**src/rtl/bf_program_loader.sv**
```systemverilog
// bf_program_loader
//   Loads a brainfuck program from the UART receiver into the code RAM while
//   holding the core in reset. It then releases the core and supervises it
//   until it finishes or the watchdog expires, and parks until a reload is
//   requested.
//
// Ports
//   clk         system clock, rising edge
//   reset       asynchronous, active-high reset
//   rx_valid    one-cycle strobe: rx_data holds a received byte
//   rx_data     received byte
//   load_rq     level: requests a new program load while parked in DONE
//   core_done   done flag from the core
//   code_we     code RAM write enable (single-cycle pulse per write)
//   code_addr   code RAM write address
//   code_wdata  code RAM write data
//   core_run    core reset input (active-low at the core): 0 holds it, 1 runs it
//   prog_len    number of instructions stored, not counting the terminator
//   overflow    program was truncated to fit the RAM
//   timeout     watchdog expired
//   state       LOAD=0, START=1, RUN=2, DONE=3
module bf_program_loader #(
    parameter int unsigned CODE_ADDR_WIDTH = 9,
    parameter logic [7:0]  END_CHAR        = 8'h00,
    parameter bit          FILTER          = 1'b1,
    parameter int unsigned TIMEOUT         = 0
) (
    input  logic                       clk,
    input  logic                       reset,
    input  logic                       rx_valid,
    input  logic [7:0]                 rx_data,
    input  logic                       load_rq,
    input  logic                       core_done,
    output logic                       code_we,
    output logic [CODE_ADDR_WIDTH-1:0] code_addr,
    output logic [7:0]                 code_wdata,
    output logic                       core_run,
    output logic [CODE_ADDR_WIDTH-1:0] prog_len,
    output logic                       overflow,
    output logic                       timeout,
    output logic [2:0]                 state
);

    typedef enum logic [2:0] {
        S_LOAD  = 3'd0,
        S_START = 3'd1,
        S_RUN   = 3'd2,
        S_DONE  = 3'd3
    } state_t;

    localparam logic [CODE_ADDR_WIDTH-1:0] ADDR_ONE = CODE_ADDR_WIDTH'(1);

    // Watchdog fires when the count of completed RUN cycles reaches TIMEOUT-1.
    // With TIMEOUT=0 the limit is unused; the ternary only keeps it well defined.
    localparam logic [31:0] WD_LIMIT = (TIMEOUT == 0) ? '1 : 32'(TIMEOUT - 1);

    state_t                     st;
    logic [CODE_ADDR_WIDTH-1:0] wr_ptr;
    logic [31:0]                wd_cnt;
    logic                       is_cmd;
    logic                       accept;

    // A byte is accepted if filtering is off, or it is one of the eight
    // brainfuck commands, or it is the terminator.
    always_comb begin
        is_cmd = 1'b0;
        case (rx_data)
            8'h2B, 8'h2D, 8'h3C, 8'h3E,
            8'h5B, 8'h5D, 8'h2E, 8'h2C: is_cmd = 1'b1;
            default:                    is_cmd = 1'b0;
        endcase
        accept = !FILTER || is_cmd || (rx_data == END_CHAR);
    end

    always_ff @(posedge clk or posedge reset) begin
        if (reset) begin
            st         <= S_LOAD;
            wr_ptr     <= '0;
            wd_cnt     <= '0;
            code_we    <= 1'b0;
            code_addr  <= '0;
            code_wdata <= '0;
            core_run   <= 1'b0;
            prog_len   <= '0;
            overflow   <= 1'b0;
            timeout    <= 1'b0;
        end else begin
            code_we <= 1'b0;
            case (st)
                S_LOAD: begin
                    core_run <= 1'b0;
                    if (rx_valid && accept) begin
                        code_we   <= 1'b1;
                        code_addr <= wr_ptr;
                        if (rx_data == END_CHAR) begin
                            code_wdata <= END_CHAR;
                            prog_len   <= wr_ptr;
                            st         <= S_START;
                        end else if (wr_ptr == '1) begin
                            // Last slot is reserved for the terminator: truncate here.
                            code_wdata <= END_CHAR;
                            overflow   <= 1'b1;
                            prog_len   <= wr_ptr;
                            st         <= S_START;
                        end else begin
                            code_wdata <= rx_data;
                            wr_ptr     <= wr_ptr + ADDR_ONE;
                        end
                    end
                end
                S_START: begin
                    // core_run was 0 during this cycle, guaranteeing one reset
                    // cycle after the final RAM write.
                    wd_cnt   <= '0;
                    core_run <= 1'b1;
                    st       <= S_RUN;
                end
                S_RUN: begin
                    if (wd_cnt != '1)
                        wd_cnt <= wd_cnt + 32'd1;
                    if (core_done) begin
                        st <= S_DONE;
                    end else if (TIMEOUT != 0 && wd_cnt >= WD_LIMIT) begin
                        timeout  <= 1'b1;
                        core_run <= 1'b0;
                        st       <= S_DONE;
                    end
                end
                S_DONE: begin
                    if (load_rq) begin
                        st       <= S_LOAD;
                        wr_ptr   <= '0;
                        overflow <= 1'b0;
                        timeout  <= 1'b0;
                        prog_len <= '0;
                        core_run <= 1'b0;
                    end
                end
                default: begin
                    st       <= S_LOAD;
                    core_run <= 1'b0;
                end
            endcase
        end
    end

    assign state = st;

endmodule

```
**config.mk**
```make
export PLATFORM = ihp-sg13g2
export DESIGN_NAME = bf_program_loader
export DESIGN_NICKNAME = d
export VERILOG_FILES = /design/src/rtl/bf_program_loader.sv
export SDC_FILE = /design/constraint.sdc
export NUM_CORES = 1
export LEC_CHECK = 0
export ABC_AREA = 1
export CORE_ASPECT_RATIO = 0.5
export CORE_MARGIN = 30
export CORE_UTILIZATION = 45
export CTS_CLUSTER_SIZE = 5
export DETAILED_ROUTE_END_ITERATION = 8
export DONT_BUFFER_PORTS = 1
export GPL_TIMING_DRIVEN = 0
export SLEW_MARGIN = 20
export SYNTH_ARGS = -nofsm -noshare
export SYNTH_HDL_FRONTEND = slang
export SYNTH_SLANG_ARGS = --single-unit
```
**constraint.sdc**
```tcl
create_clock -name clk -period 1.28 [get_ports clk]
set_clock_uncertainty 0.15 [all_clocks]
set_input_delay 0.064 -clock clk [delete_from_list [all_inputs] [get_ports clk]]
set_output_delay 0.064 -clock clk [all_outputs]
set_load 0.01 [all_outputs]
```
**ihp-sg13g2_excerpts/config.mk**
```make
# Some lines of ihp-sg13g2/config.mk
# A value set with ?= is a default, which the design's own settings replace.
export DONT_USE_CELLS += \
sg13g2_lgcp_1 \
sg13g2_sighold \
sg13g2_slgcp_1 \
sg13g2_dfrbp_2
export IO_PLACER_V ?= Metal2
export IO_PLACER_H ?= Metal3
export MIN_ROUTING_LAYER    ?= Metal2
export MAX_ROUTING_LAYER    ?= Metal5
```
**ihp-sg13g2_excerpts/tech.lef**
```lef
# Some lines of ihp-sg13g2/lef/sg13g2_tech.lef
LAYER Metal1
  TYPE ROUTING ;
  DIRECTION HORIZONTAL ;
  PITCH 0.42 ;
  WIDTH 0.16 ;
END Metal1
LAYER Metal2
  TYPE ROUTING ;
  DIRECTION VERTICAL ;
  PITCH 0.48 ;
  WIDTH 0.20 ;
END Metal2
LAYER Metal3
  TYPE ROUTING ;
  DIRECTION HORIZONTAL ;
  PITCH 0.42 ;
  WIDTH 0.20 ;
END Metal3
LAYER Metal4
  TYPE ROUTING ;
  DIRECTION VERTICAL ;
  PITCH 0.48 ;
  WIDTH 0.20 ;
END Metal4
LAYER Metal5
  TYPE ROUTING ;
  DIRECTION HORIZONTAL ;
  PITCH 0.42 ;
  WIDTH 0.20 ;
END Metal5
# Some lines of ihp-sg13g2/lef/sg13g2_stdcell.lef
SITE CoreSite
  CLASS CORE ;
  SIZE 0.48 BY 3.78 ;
END CoreSite
```
**ihp-sg13g2_excerpts/setRC.tcl**
```tcl
# Some lines of ihp-sg13g2/setRC.tcl
# kohm/um and pF/um, for estimates until the routed wires are extracted.
set_layer_rc -layer Metal2 -resistance 2.53519E-03 -capacitance 1.69121E-04
set_layer_rc -layer Metal3 -resistance 1.54329E-03 -capacitance 1.82832E-04
set_layer_rc -layer Metal4 -resistance 6.31424E-04 -capacitance 1.66454E-04
set_layer_rc -layer Metal5 -resistance 6.84051E-04 -capacitance 8.57431E-05
set_wire_rc -signal -resistance 2.07259E-03 -capacitance 1.73072E-04
set_wire_rc -clock -resistance 2.48603E-03 -capacitance 1.44812E-04
```
**ihp-sg13g2_excerpts/cells.lib**
```liberty
/* Excerpt of the cell library that the flow read, with its values unchanged. It holds, for a
   selection of cell families, the type with the most total area after synthesis of the first run.
   It also covers part of the worst setup path after synthesis of the first run. Some of that path's
   arcs have their delay table, with only the index points near the path's slews and loads. Further
   tables are examples, with their first few index points only. Other cells, attributes and tables
   are omitted. */
/* ihp-sg13g2/lib/sg13g2_stdcell_typ_1p20V_25C.lib */
library (sg13g2_stdcell_typ_1p20V_25C) {
  delay_model : table_lookup;
  capacitive_load_unit (1,pf);
  leakage_power_unit : "1pW";
  time_unit : "1ns";
  voltage_unit : "1V";
  nom_temperature : 25;
  nom_voltage : 1.2;
  operating_conditions (sg13g2_stdcell_typ_1p20V_25C) {
    process : 1;
    temperature : 25;
    voltage : 1.2;
  }
  lu_table_template (TIMING_DELAY_7x7ds1) {
    variable_1 : input_net_transition;
    variable_2 : total_output_net_capacitance;
  }
  power_lut_template (passive_POWER_7x1ds1) {
    variable_1 : input_transition_time;
  }
  cell (sg13g2_a21oi_1) {
    area : 9.072;
    cell_leakage_power : 114.477;
    pin (Y) {
      direction : "output";
      function : "!((A1*A2)+B1)";
    }
    pin (A1) {
      direction : "input";
      capacitance : 0.00301392;
    }
    pin (A2) {
      direction : "input";
      capacitance : 0.00304949;
    }
    pin (B1) {
      direction : "input";
      capacitance : 0.00287829;
    }
  }
  cell (sg13g2_buf_8) {
    area : 23.5872;
    pin (X) {
      direction : "output";
      function : "A";
      timing () {
        related_pin : "A";
        timing_sense : positive_unate;
        timing_type : combinational;
        cell_rise (TIMING_DELAY_7x7ds1) {
          index_1 ("0.0186, 0.0966");
          index_2 ("0.001, 0.1872");
          values ( \
            "0.0558704, 0.128711", \
            "0.0936785, 0.167695" \
          );
        }
      }
    }
    pin (A) {
      direction : "input";
      capacitance : 0.00856578;
    }
  }
  cell (sg13g2_dfrbpq_1) {
    area : 48.9888;
    cell_leakage_power : 510.516;
    pin (Q) {
      direction : "output";
      function : "IQ";
      timing () {
        related_pin : "CLK";
        timing_sense : non_unate;
        timing_type : rising_edge;
        cell_rise (TIMING_DELAY_7x7ds1) {
          index_1 ("0.0186, 0.0966, 0.174");
          index_2 ("0.001, 0.0234");
          values ( \
            "0.156312, 0.221556", \
            "0.193883, 0.259702", \
            "0.219552, 0.28525" \
          );
        }
      }
    }
    pin (CLK) {
      direction : "input";
      capacitance : 0.00276968;
      internal_power () {
        rise_power (passive_POWER_7x1ds1) {
          index_1 ("0.0186, 0.0966");
          values ( \
            "0.0110468, 0.0106605" \
          );
        }
      }
    }
    pin (D) {
      direction : "input";
      capacitance : 0.00141962;
    }
    pin (RESET_B) {
      direction : "input";
      capacitance : 0.00508666;
    }
    ff (IQ,IQN) {
      clear : "RESET_B'";
      clocked_on : "CLK";
      next_state : "D";
    }
  }
  cell (sg13g2_inv_1) {
    area : 5.4432;
    cell_leakage_power : 63.0032;
    pin (Y) {
      direction : "output";
      function : "!(A)";
    }
    pin (A) {
      direction : "input";
      capacitance : 0.00286745;
    }
  }
  cell (sg13g2_inv_2) {
    area : 7.2576;
    pin (Y) {
      direction : "output";
      function : "!(A)";
      timing () {
        related_pin : "A";
        timing_sense : negative_unate;
        timing_type : combinational;
        cell_rise (TIMING_DELAY_7x7ds1) {
          index_1 ("0.0966, 0.174");
          index_2 ("0.001, 0.0468");
          values ( \
            "0.0336635, 0.126716", \
            "0.0413265, 0.160105" \
          );
        }
      }
    }
    pin (A) {
      direction : "input";
      capacitance : 0.00567488;
    }
  }
  cell (sg13g2_nand2_1) {
    area : 7.2576;
    cell_leakage_power : 81.2456;
    pin (Y) {
      direction : "output";
      function : "!(A*B)";
      timing () {
        related_pin : "B";
        timing_sense : negative_unate;
        timing_type : combinational;
        cell_rise (TIMING_DELAY_7x7ds1) {
          index_1 ("0.0186, 0.0966");
          index_2 ("0.001, 0.0234");
          values ( \
            "0.0264791, 0.090237", \
            "0.0522366, 0.133473" \
          );
        }
      }
    }
    pin (A) {
      direction : "input";
      capacitance : 0.00288593;
    }
    pin (B) {
      direction : "input";
      capacitance : 0.00297812;
    }
  }
  cell (sg13g2_nand2_2) {
    area : 10.8864;
    pin (Y) {
      direction : "output";
      function : "!(A*B)";
      timing () {
        related_pin : "A";
        timing_sense : negative_unate;
        timing_type : combinational;
        cell_fall (TIMING_DELAY_7x7ds1) {
          index_1 ("0.0186, 0.0966");
          index_2 ("0.001, 0.0468");
          values ( \
            "0.027759, 0.128487", \
            "0.0486642, 0.169885" \
          );
        }
      }
      timing () {
        related_pin : "B";
        timing_sense : negative_unate;
        timing_type : combinational;
        cell_fall (TIMING_DELAY_7x7ds1) {
          index_1 ("0.0186, 0.0966, 0.174");
          index_2 ("0.001, 0.0468");
          values ( \
            "0.0335398, 0.133185", \
            "0.0573555, 0.170153", \
            "0.0707263, 0.201703" \
          );
        }
      }
    }
    pin (A) {
      direction : "input";
      capacitance : 0.00559162;
    }
    pin (B) {
      direction : "input";
      capacitance : 0.00571313;
    }
  }
  cell (sg13g2_nor3_2) {
    area : 16.3296;
    pin (Y) {
      direction : "output";
      function : "!(A+B+C)";
      timing () {
        related_pin : "C";
        timing_sense : negative_unate;
        timing_type : combinational;
        cell_rise (TIMING_DELAY_7x7ds1) {
          index_1 ("0.0966, 0.174");
          index_2 ("0.001, 0.0468");
          values ( \
            "0.0695274, 0.282839", \
            "0.0837911, 0.313448" \
          );
        }
      }
    }
    pin (A) {
      direction : "input";
      capacitance : 0.00575969;
    }
    pin (B) {
      direction : "input";
      capacitance : 0.0057518;
    }
    pin (C) {
      direction : "input";
      capacitance : 0.00557185;
    }
  }
  cell (sg13g2_o21ai_1) {
    area : 9.072;
    cell_leakage_power : 126.64;
    pin (Y) {
      direction : "output";
      function : "!((A1+A2)*B1)";
    }
    pin (A1) {
      direction : "input";
      capacitance : 0.00337155;
    }
    pin (A2) {
      direction : "input";
      capacitance : 0.0033406;
    }
    pin (B1) {
      direction : "input";
      capacitance : 0.00320963;
    }
  }
}
```
[Use of the excerpt's cells after synthesis of the first run]
Cells by type
  dfrbpq_1: count 40, area of all instances 1959.6 µm²
  nand2_1: count 60, area of all instances 435.5 µm²
  inv_1: count 27, area of all instances 147.0 µm²
  o21ai_1: count 16, area of all instances 145.2 µm²
  a21oi_1: count 11, area of all instances 99.8 µm²
  nand2_2: count 9, area of all instances 98.0 µm²
  buf_8: count 1, area of all instances 23.6 µm²
  nor3_2: count 1, area of all instances 16.3 µm²
  inv_2: count 1, area of all instances 7.3 µm²
  other types (15): count 70, area of all instances 665.9 µm²
  total: count 236, area of all instances 3598.0 µm²

[Cell delays on the worst setup path before layout of the first run]
No wires, ideal clock.
Start of the path
  path kind: reg2reg
  launch clock arrival: 0.0000 ns
Arcs
  dfrbpq_1: arc CLK->Q, edges rise->rise, slew at the input 0.0000 ns, load 0.0178 pF, cell delay 0.1962 ns
  nand2_2: arc B->Y, edges rise->fall, slew at the input 0.0817 ns, load 0.0083 pF, cell delay 0.0703 ns
  nor2_2: arc B->Y, edges fall->rise, slew at the input 0.0430 ns, load 0.0118 pF, cell delay 0.0726 ns
  nand3_1: arc A->Y, edges rise->fall, slew at the input 0.0699 ns, load 0.0114 pF, cell delay 0.1274 ns
  nor3_2: arc C->Y, edges fall->rise, slew at the input 0.1220 ns, load 0.0117 pF, cell delay 0.1252 ns
  nand3_1: arc A->Y, edges rise->fall, slew at the input 0.1220 ns, load 0.0113 pF, cell delay 0.1452 ns
  inv_2: arc A->Y, edges fall->rise, slew at the input 0.1282 ns, load 0.0087 pF, cell delay 0.0542 ns
  nand2_2: arc A->Y, edges rise->fall, slew at the input 0.0440 ns, load 0.0233 pF, cell delay 0.0869 ns
  nand3_1: arc B->Y, edges fall->rise, slew at the input 0.0902 ns, load 0.0087 pF, cell delay 0.0816 ns
  buf_8: arc A->X, edges rise->rise, slew at the input 0.0681 ns, load 0.0455 pF, cell delay 0.0975 ns
  nand2_2: arc A->Y, edges rise->fall, slew at the input 0.0379 ns, load 0.0029 pF, cell delay 0.0372 ns
  nand2_1: arc B->Y, edges fall->rise, slew at the input 0.0298 ns, load 0.0014 pF, cell delay 0.0314 ns
At the end point
  arrival time: 1.1258 ns
  data required time: 1.0108 ns
  path slack: -0.1150 ns

==> results of run 1 <==
cell usage after synthesis (3+ instances only):
cell	count	share of area, %
o21ai_1	16	4.0
nor2_1	12	2.4
nor2b_1	5	1.3
nand3_1	10	2.5
nand2_1	60	12
a21oi_1	11	2.8
nand4_1	17	5.1
inv_1	27	4.1
dfrbpq_1	40	54
buf_1	8	1.6
nand2_2	9	2.7
nor2_2	3	0.91
nor3_1	3	0.76
repair_timing:
action / in CTS / in global routing
setup buffers: 22 / 10
pin swaps: 10 / 10
hold endpoints to repair: 14 / 0
endpoints found under the setup margin: 38 / 33
hold buffers: 10 / 0
gates cloned: 0 / 0
resized for setup: 25 / 13
logic make-up after synthesis:
group / synth area share [%]
compound gates: 7.16
buf+inv: 7.06
flops: 54.5
mux: 1.01
other cells: 0.202
simple gates: 30.1
cell type report:
class,count,area [µm²]
buffer,11,147
clock buffer,16,181
fill,401,3090
inverter,28,161
multi-input combinational,156,1440
sequential,40,1970
tie,2,14.5
timing repair buffer,53,606
routing by layer:
metal   vias to the layer above  track usage [%]  part of all wire (%)
Metal5                        -                0                     0
Metal4                        0           0.0564                   3.3
Metal3                       43             8.47                    49
Metal2                      822             11.3                    48
Metal1                      933                -                     -
critical path, stage by stage (launching register included):
cell      delay [ns]
dfrbpq_2        0.19
nand2_2         0.07
nor2_2          0.09
nand3_1         0.13
nor3_2          0.11
nand3_1         0.13
nand3_1         0.10
buf_2           0.11
buf_8           0.08
nand4_1         0.12
nand2_2         0.06
worst paths after layout:
kind                                        from                       to  cells past startpoint
setup / recovery           wr_ptr[1]$_DFFE_PP0P_  prog_len[7]$_DFFE_PP0P_                     10
hold / removal                          rx_valid  prog_len[2]$_DFFE_PP0P_                      5
setup reg to reg           wr_ptr[1]$_DFFE_PP0P_  prog_len[7]$_DFFE_PP0P_                     10
hold reg to reg            wr_ptr[6]$_DFFE_PP0P_    wr_ptr[6]$_DFFE_PP0P_                      2
max in group asynchronous                  reset     state[0]$_DFFE_PP0P_                      3
min in group asynchronous                  reset     state[1]$_DFFE_PP0P_                      2
power by group through the flow:
stage                     combinational (W)  clock, W  sequential, W
after global placement             0.000758         0        0.00223
after floorplan                    0.000631         0        0.00216
after global routing                0.00130  0.000664        0.00224
after detailed placement           0.000865         0        0.00222
final                               0.00119  0.000607        0.00221
after CTS                           0.00104  0.000619        0.00221
per-stage QoR:
stage	setup slack, ns	std cells
3_3_place_gp	-0.263	237
5_1_grt	-0.311	306
2_1_floorplan	-0.0928	237
3_5_place_dp	-0.427	252
6_report	-0.168	306
4_1_cts	-0.139	298
state kept, by name, indices dropped and copies added, names as in the netlist:
signal,count
code_addr,9
prog_len,9
wr_ptr,9
code_wdata,8
state,2
code_we,1
core_run,1
overflow,1
==> run metrics, run 1 <==
outcome finished with violations; violated checks negative setup slack; setup total negative slack -3.09 ns; Static Leakage 220 nW; Netlist Area Pre-Place 3600 µm²; sw frac 28.0%; Port Buffer Count 0; post-synthesis sequential area ratio 54.5%; CTS tree done; hpwl dp 6080 µm; relative slew slack 89.9%; Tightest Hold Check Type in -> reg; post-route design area 4510 µm²; Die Wd 186 µm; final hold violation count 0; initial antenna violation count 0; maximum VDD drop 15.7 mV; DRC 0; setup ws final -0.168 ns; RSZ-0062 raised after global routing yes; drt first pass iters 4; CP Max Fanout 8; H-tree depth 3; gr ovfl total 0; number of max-cap violations 0; CP Launch Type flop; period utilization 113%; Hold Slack 0.0121 ns; Die ar. 23,000 µm²; most frequent cells in the layout nand2_1 (49), buf_1 (45), dfrbpq_1 (36), inv_1 (25), nand2_2 (20); Top FF cell, synth dfrbpq_1; I/O pin cnt 46; crit end category flop; Yosys cell types 24; Layout Utilization 59.3%; Metal4 WL 274 µm; Max Buffers Root-to-Sink 2; Core ar. 7610 µm²; n_diodes 0; fmax 691 MHz; die height 123 µm; number of CTS-inserted buffers 9; CP required 1.24 ns; count of state elements after synthesis 40; Final setup viols 27; wire per inst 27.3 µm; layout cell share with drive strength beyond 1 19.9%; vias in the first global route 1,825; combinational share of power 29.6%; Tapcell Cnt 0; Root Driver buf_4; Final min period 1.45 ns; P&R area growth vs syn 25.4%; placement row count 16; synthesized area per cell 15.2 µm²; cells after synthesis 236; CTS clk-pin slew, worst paths 0.05 ns; flop-to-flop setup slack -0.17 ns; Starting Density 47.3%; # nets final 314; Global Route Usage Sum 4.90%; Clock Sink Count 40; Antenna Nets Post-Route 0; Reg power frac 55.2%; largest net degree at the start of global routing 9; final wirelength 8340 µm; Power Total 0.00400 W; placed instance area 3750 µm²; max-fanout violation count 0; clock share of power 15.2%; Worst EP arrival 1.41 ns; first-pass GRT wire length 12,600 µm; initial DRC count 144; sw power 0.00112 W; Clk Latency, worst-skew pair 0.23 ns; Metal2 Wirelength 4020 µm; total number of yosys warnings 1; Worst Tran Pin Value 0.254 ns; CP Class reg -> reg; Slew Viols, Final 0; most common cell after layout, fill and taps aside nand2_1; Int Pwr 0.00288 W; routed vias/inst 5.88; Via Count 1,798; Placer Congestion 0.521; routed wl Metal3 4050 µm; Power Dens Cells 886 nW/µm²
(Power assumes the default switching activity.)
==> inputs of run 2 (changes only) <==
- CORE_ASPECT_RATIO: 0.5 -> 0.7
==> run metrics, run 2 (synthesis gave the netlist of run 1 again) <==
crit end category flop; initial antenna violation count 0 (unchanged); layout cell share with drive strength beyond 1 26.6% (+6.7 points); Final setup viols 28 (+3.7%); vias in the first global route 1,843 (+0.99%); Die Wd 167 µm (-11%); drt first pass iters 4 (unchanged); largest net degree at the start of global routing 9 (unchanged); Hold Slack 0.0161 ns (+0.00401 ns); final hold violation count 0 (unchanged); Final min period 1.43 ns (-0.0202 ns); routed vias/inst 5.89 (+0.31%); period utilization 112% (-1.6 points); P&R area growth vs syn 30.4%; placed instance area 3750 µm² (unchanged); CP Launch Type flop; violated checks negative setup slack; setup ws final -0.147 ns (+0.0202 ns); Clock Sink Count 40 (unchanged); DP Cell Count 252 (unchanged); top flop regs code_addr: 9 flops, prog_len: 9 flops, wr_ptr: 9 flops; initial DRC count 114 (-21%); Clk Latency, worst-skew pair 0.23 ns (about the same); # nets final 320 (+1.9%); FILL cells 389 (-3.0%); Slew Viols, Final 0 (unchanged); Worst Tran Pin Value 0.243 ns (-0.0115 ns); Layout Utilization 61.3% (+2.0 points); CP required 1.24 ns (about the same); gr ovfl total 0 (unchanged); Power Total 0.00420 W (+5.0%); most common cell after layout, fill and taps aside buf_1; Port Buffer Count 0 (unchanged); RSZ-0062 raised after global routing yes; number of CTS-inserted buffers 9 (unchanged); Tapcell Cnt 0 (unchanged); DRC 0 (unchanged); hpwl dp 5870 µm (-3.5%); CTS tree done; Power Dens Cells 895 nW/µm² (+1.0%); I/O pin cnt 46 (unchanged); Antenna Nets Post-Route 0 (unchanged); Root Driver buf_4; Static Leakage 216 nW (-1.5%); CP Max Fanout 3 (-5); die height 135 µm (+9.4%); maximum VDD drop 7.89 mV (-50%); n_diodes 0 (unchanged); Via Count 1,839 (+2.3%); CTS clk-pin slew, worst paths 0.04 ns (about the same); fmax 701 MHz (+1.4%); CP Class reg -> reg; Worst EP arrival 1.39 ns (-0.02 ns); first-pass GRT wire length 12,800 µm (+1.1%); Global Route Usage Sum 5.19% (+0.29 points); H-tree depth 3 (unchanged); outcome finished with violations; wire per inst 28.4 µm (+4.1%); Max Buffers Root-to-Sink 2 (unchanged); number of max-cap violations 0 (unchanged); Die ar. 22,500 µm² (-2.1%); Placer Congestion 0.514 (-1.2%); non-filler cells, final 312 (+2.0%); most frequent cells in the layout buf_1 (47), nand2_2 (35), dfrbpq_1 (35), nand2_1 (34), inv_1 (23); Core ar. 7650 µm² (+0.62%); Starting Density 47.0% (-0.29 points); relative slew slack 90.3% (+0.46 points); Tightest Hold Check Type in -> async; placement row count 19 (+3); post-route design area 4690 µm² (+3.9%); final wirelength 8850 µm (+6.1%); max-fanout violation count 0 (unchanged)
==> run 2: cell types whose count changed in the layout (fill, tap and decap cells not counted), sizes merged <==
| cell | previous run | this run |
|---|---|---|
| buf | 70 | 76 |
==> run 2: routing by layer <==
metal / track usage [%] / wire [µm] / vias to the layer above
Metal5: 0 / 0 / -
Metal4: 0 / 280 / 0
Metal3: 8.30 / 3790 / 44
Metal2: 13.1 / 4780 / 841
Metal1: - / - / 954
==> run 2: worst paths after layout <==
path / to / start / slack (ns) / cells after the start
setup reg to reg: code_wdata[0]$_DFFE_PP0P_ / wr_ptr[1]$_DFFE_PP0P_ / -0.15 / 12
max in group asynchronous: code_addr[7]$_DFFE_PP0P_ / reset / 0.56 / 3
min in group clk: state[0]$_DFFE_PP0P_ / load_rq / 0.05 / 6
hold reg to reg: code_wdata[7]$_DFFE_PP0P_ / code_wdata[7]$_DFFE_PP0P_ / 0.17 / 1
setup / recovery: code_wdata[0]$_DFFE_PP0P_ / wr_ptr[1]$_DFFE_PP0P_ / -0.15 / 12
hold / removal: wr_ptr[1]$_DFFE_PP0P_ / reset / 0.02 / 2
==> run 2: worst max-delay path: stages (launching register included) <==
cell	delay [ns]
dfrbpq_2	0.20
nand2_2	0.06
nor2_2	0.06
nand3_1	0.11
nor3_2	0.13
nand3_1	0.14
buf_2	0.13
inv_4	0.03
buf_1	0.07
nor2_2	0.05
buf_2	0.10
nand2_2	0.03
o21ai_1	0.06
==> run 2: stage by stage <==
step,TNS (ns),setup slack [ns]
finish,-3.24,-0.147
global route,-6.11,-0.253
CTS,-4.58,-0.188
detailed placement,-10.23,-0.473
global placement,-12.01,-0.320
floorplan,-1.37,-0.0928
==> run 2: power by group <==
part | switching, W | internal [W] | total, W
logic | 0.000714 | 0.000660 | 0.00137
clock network | 0.000301 | 0.000319 | 0.000620
registers | 0.000180 | 0.00202 | 0.00220
total | 0.00120 | 0.00300 | 0.00420
==> run 2: what timing repair did <==
action,in CTS,in global routing
gates cloned,0,0
hold buffers,10,0
setup buffers,21,15
pin swaps,7,17
gates resized for setup,36,30
endpoints found under the setup margin,39,34
endpoints found under the hold margin,14,0
==> run 2: layout make-up <==
class	instances	area [µm²]	area share, %
Clock buffer	16	181	3.87
Buffer	11	161	3.44
Tie cell	2	14.5	0.309
Inverter	28	172	3.68
Sequential cell	40	1970	42.0
Multi-Input combinational cell	156	1490	31.8
Timing Repair Buffer	59	700	14.9
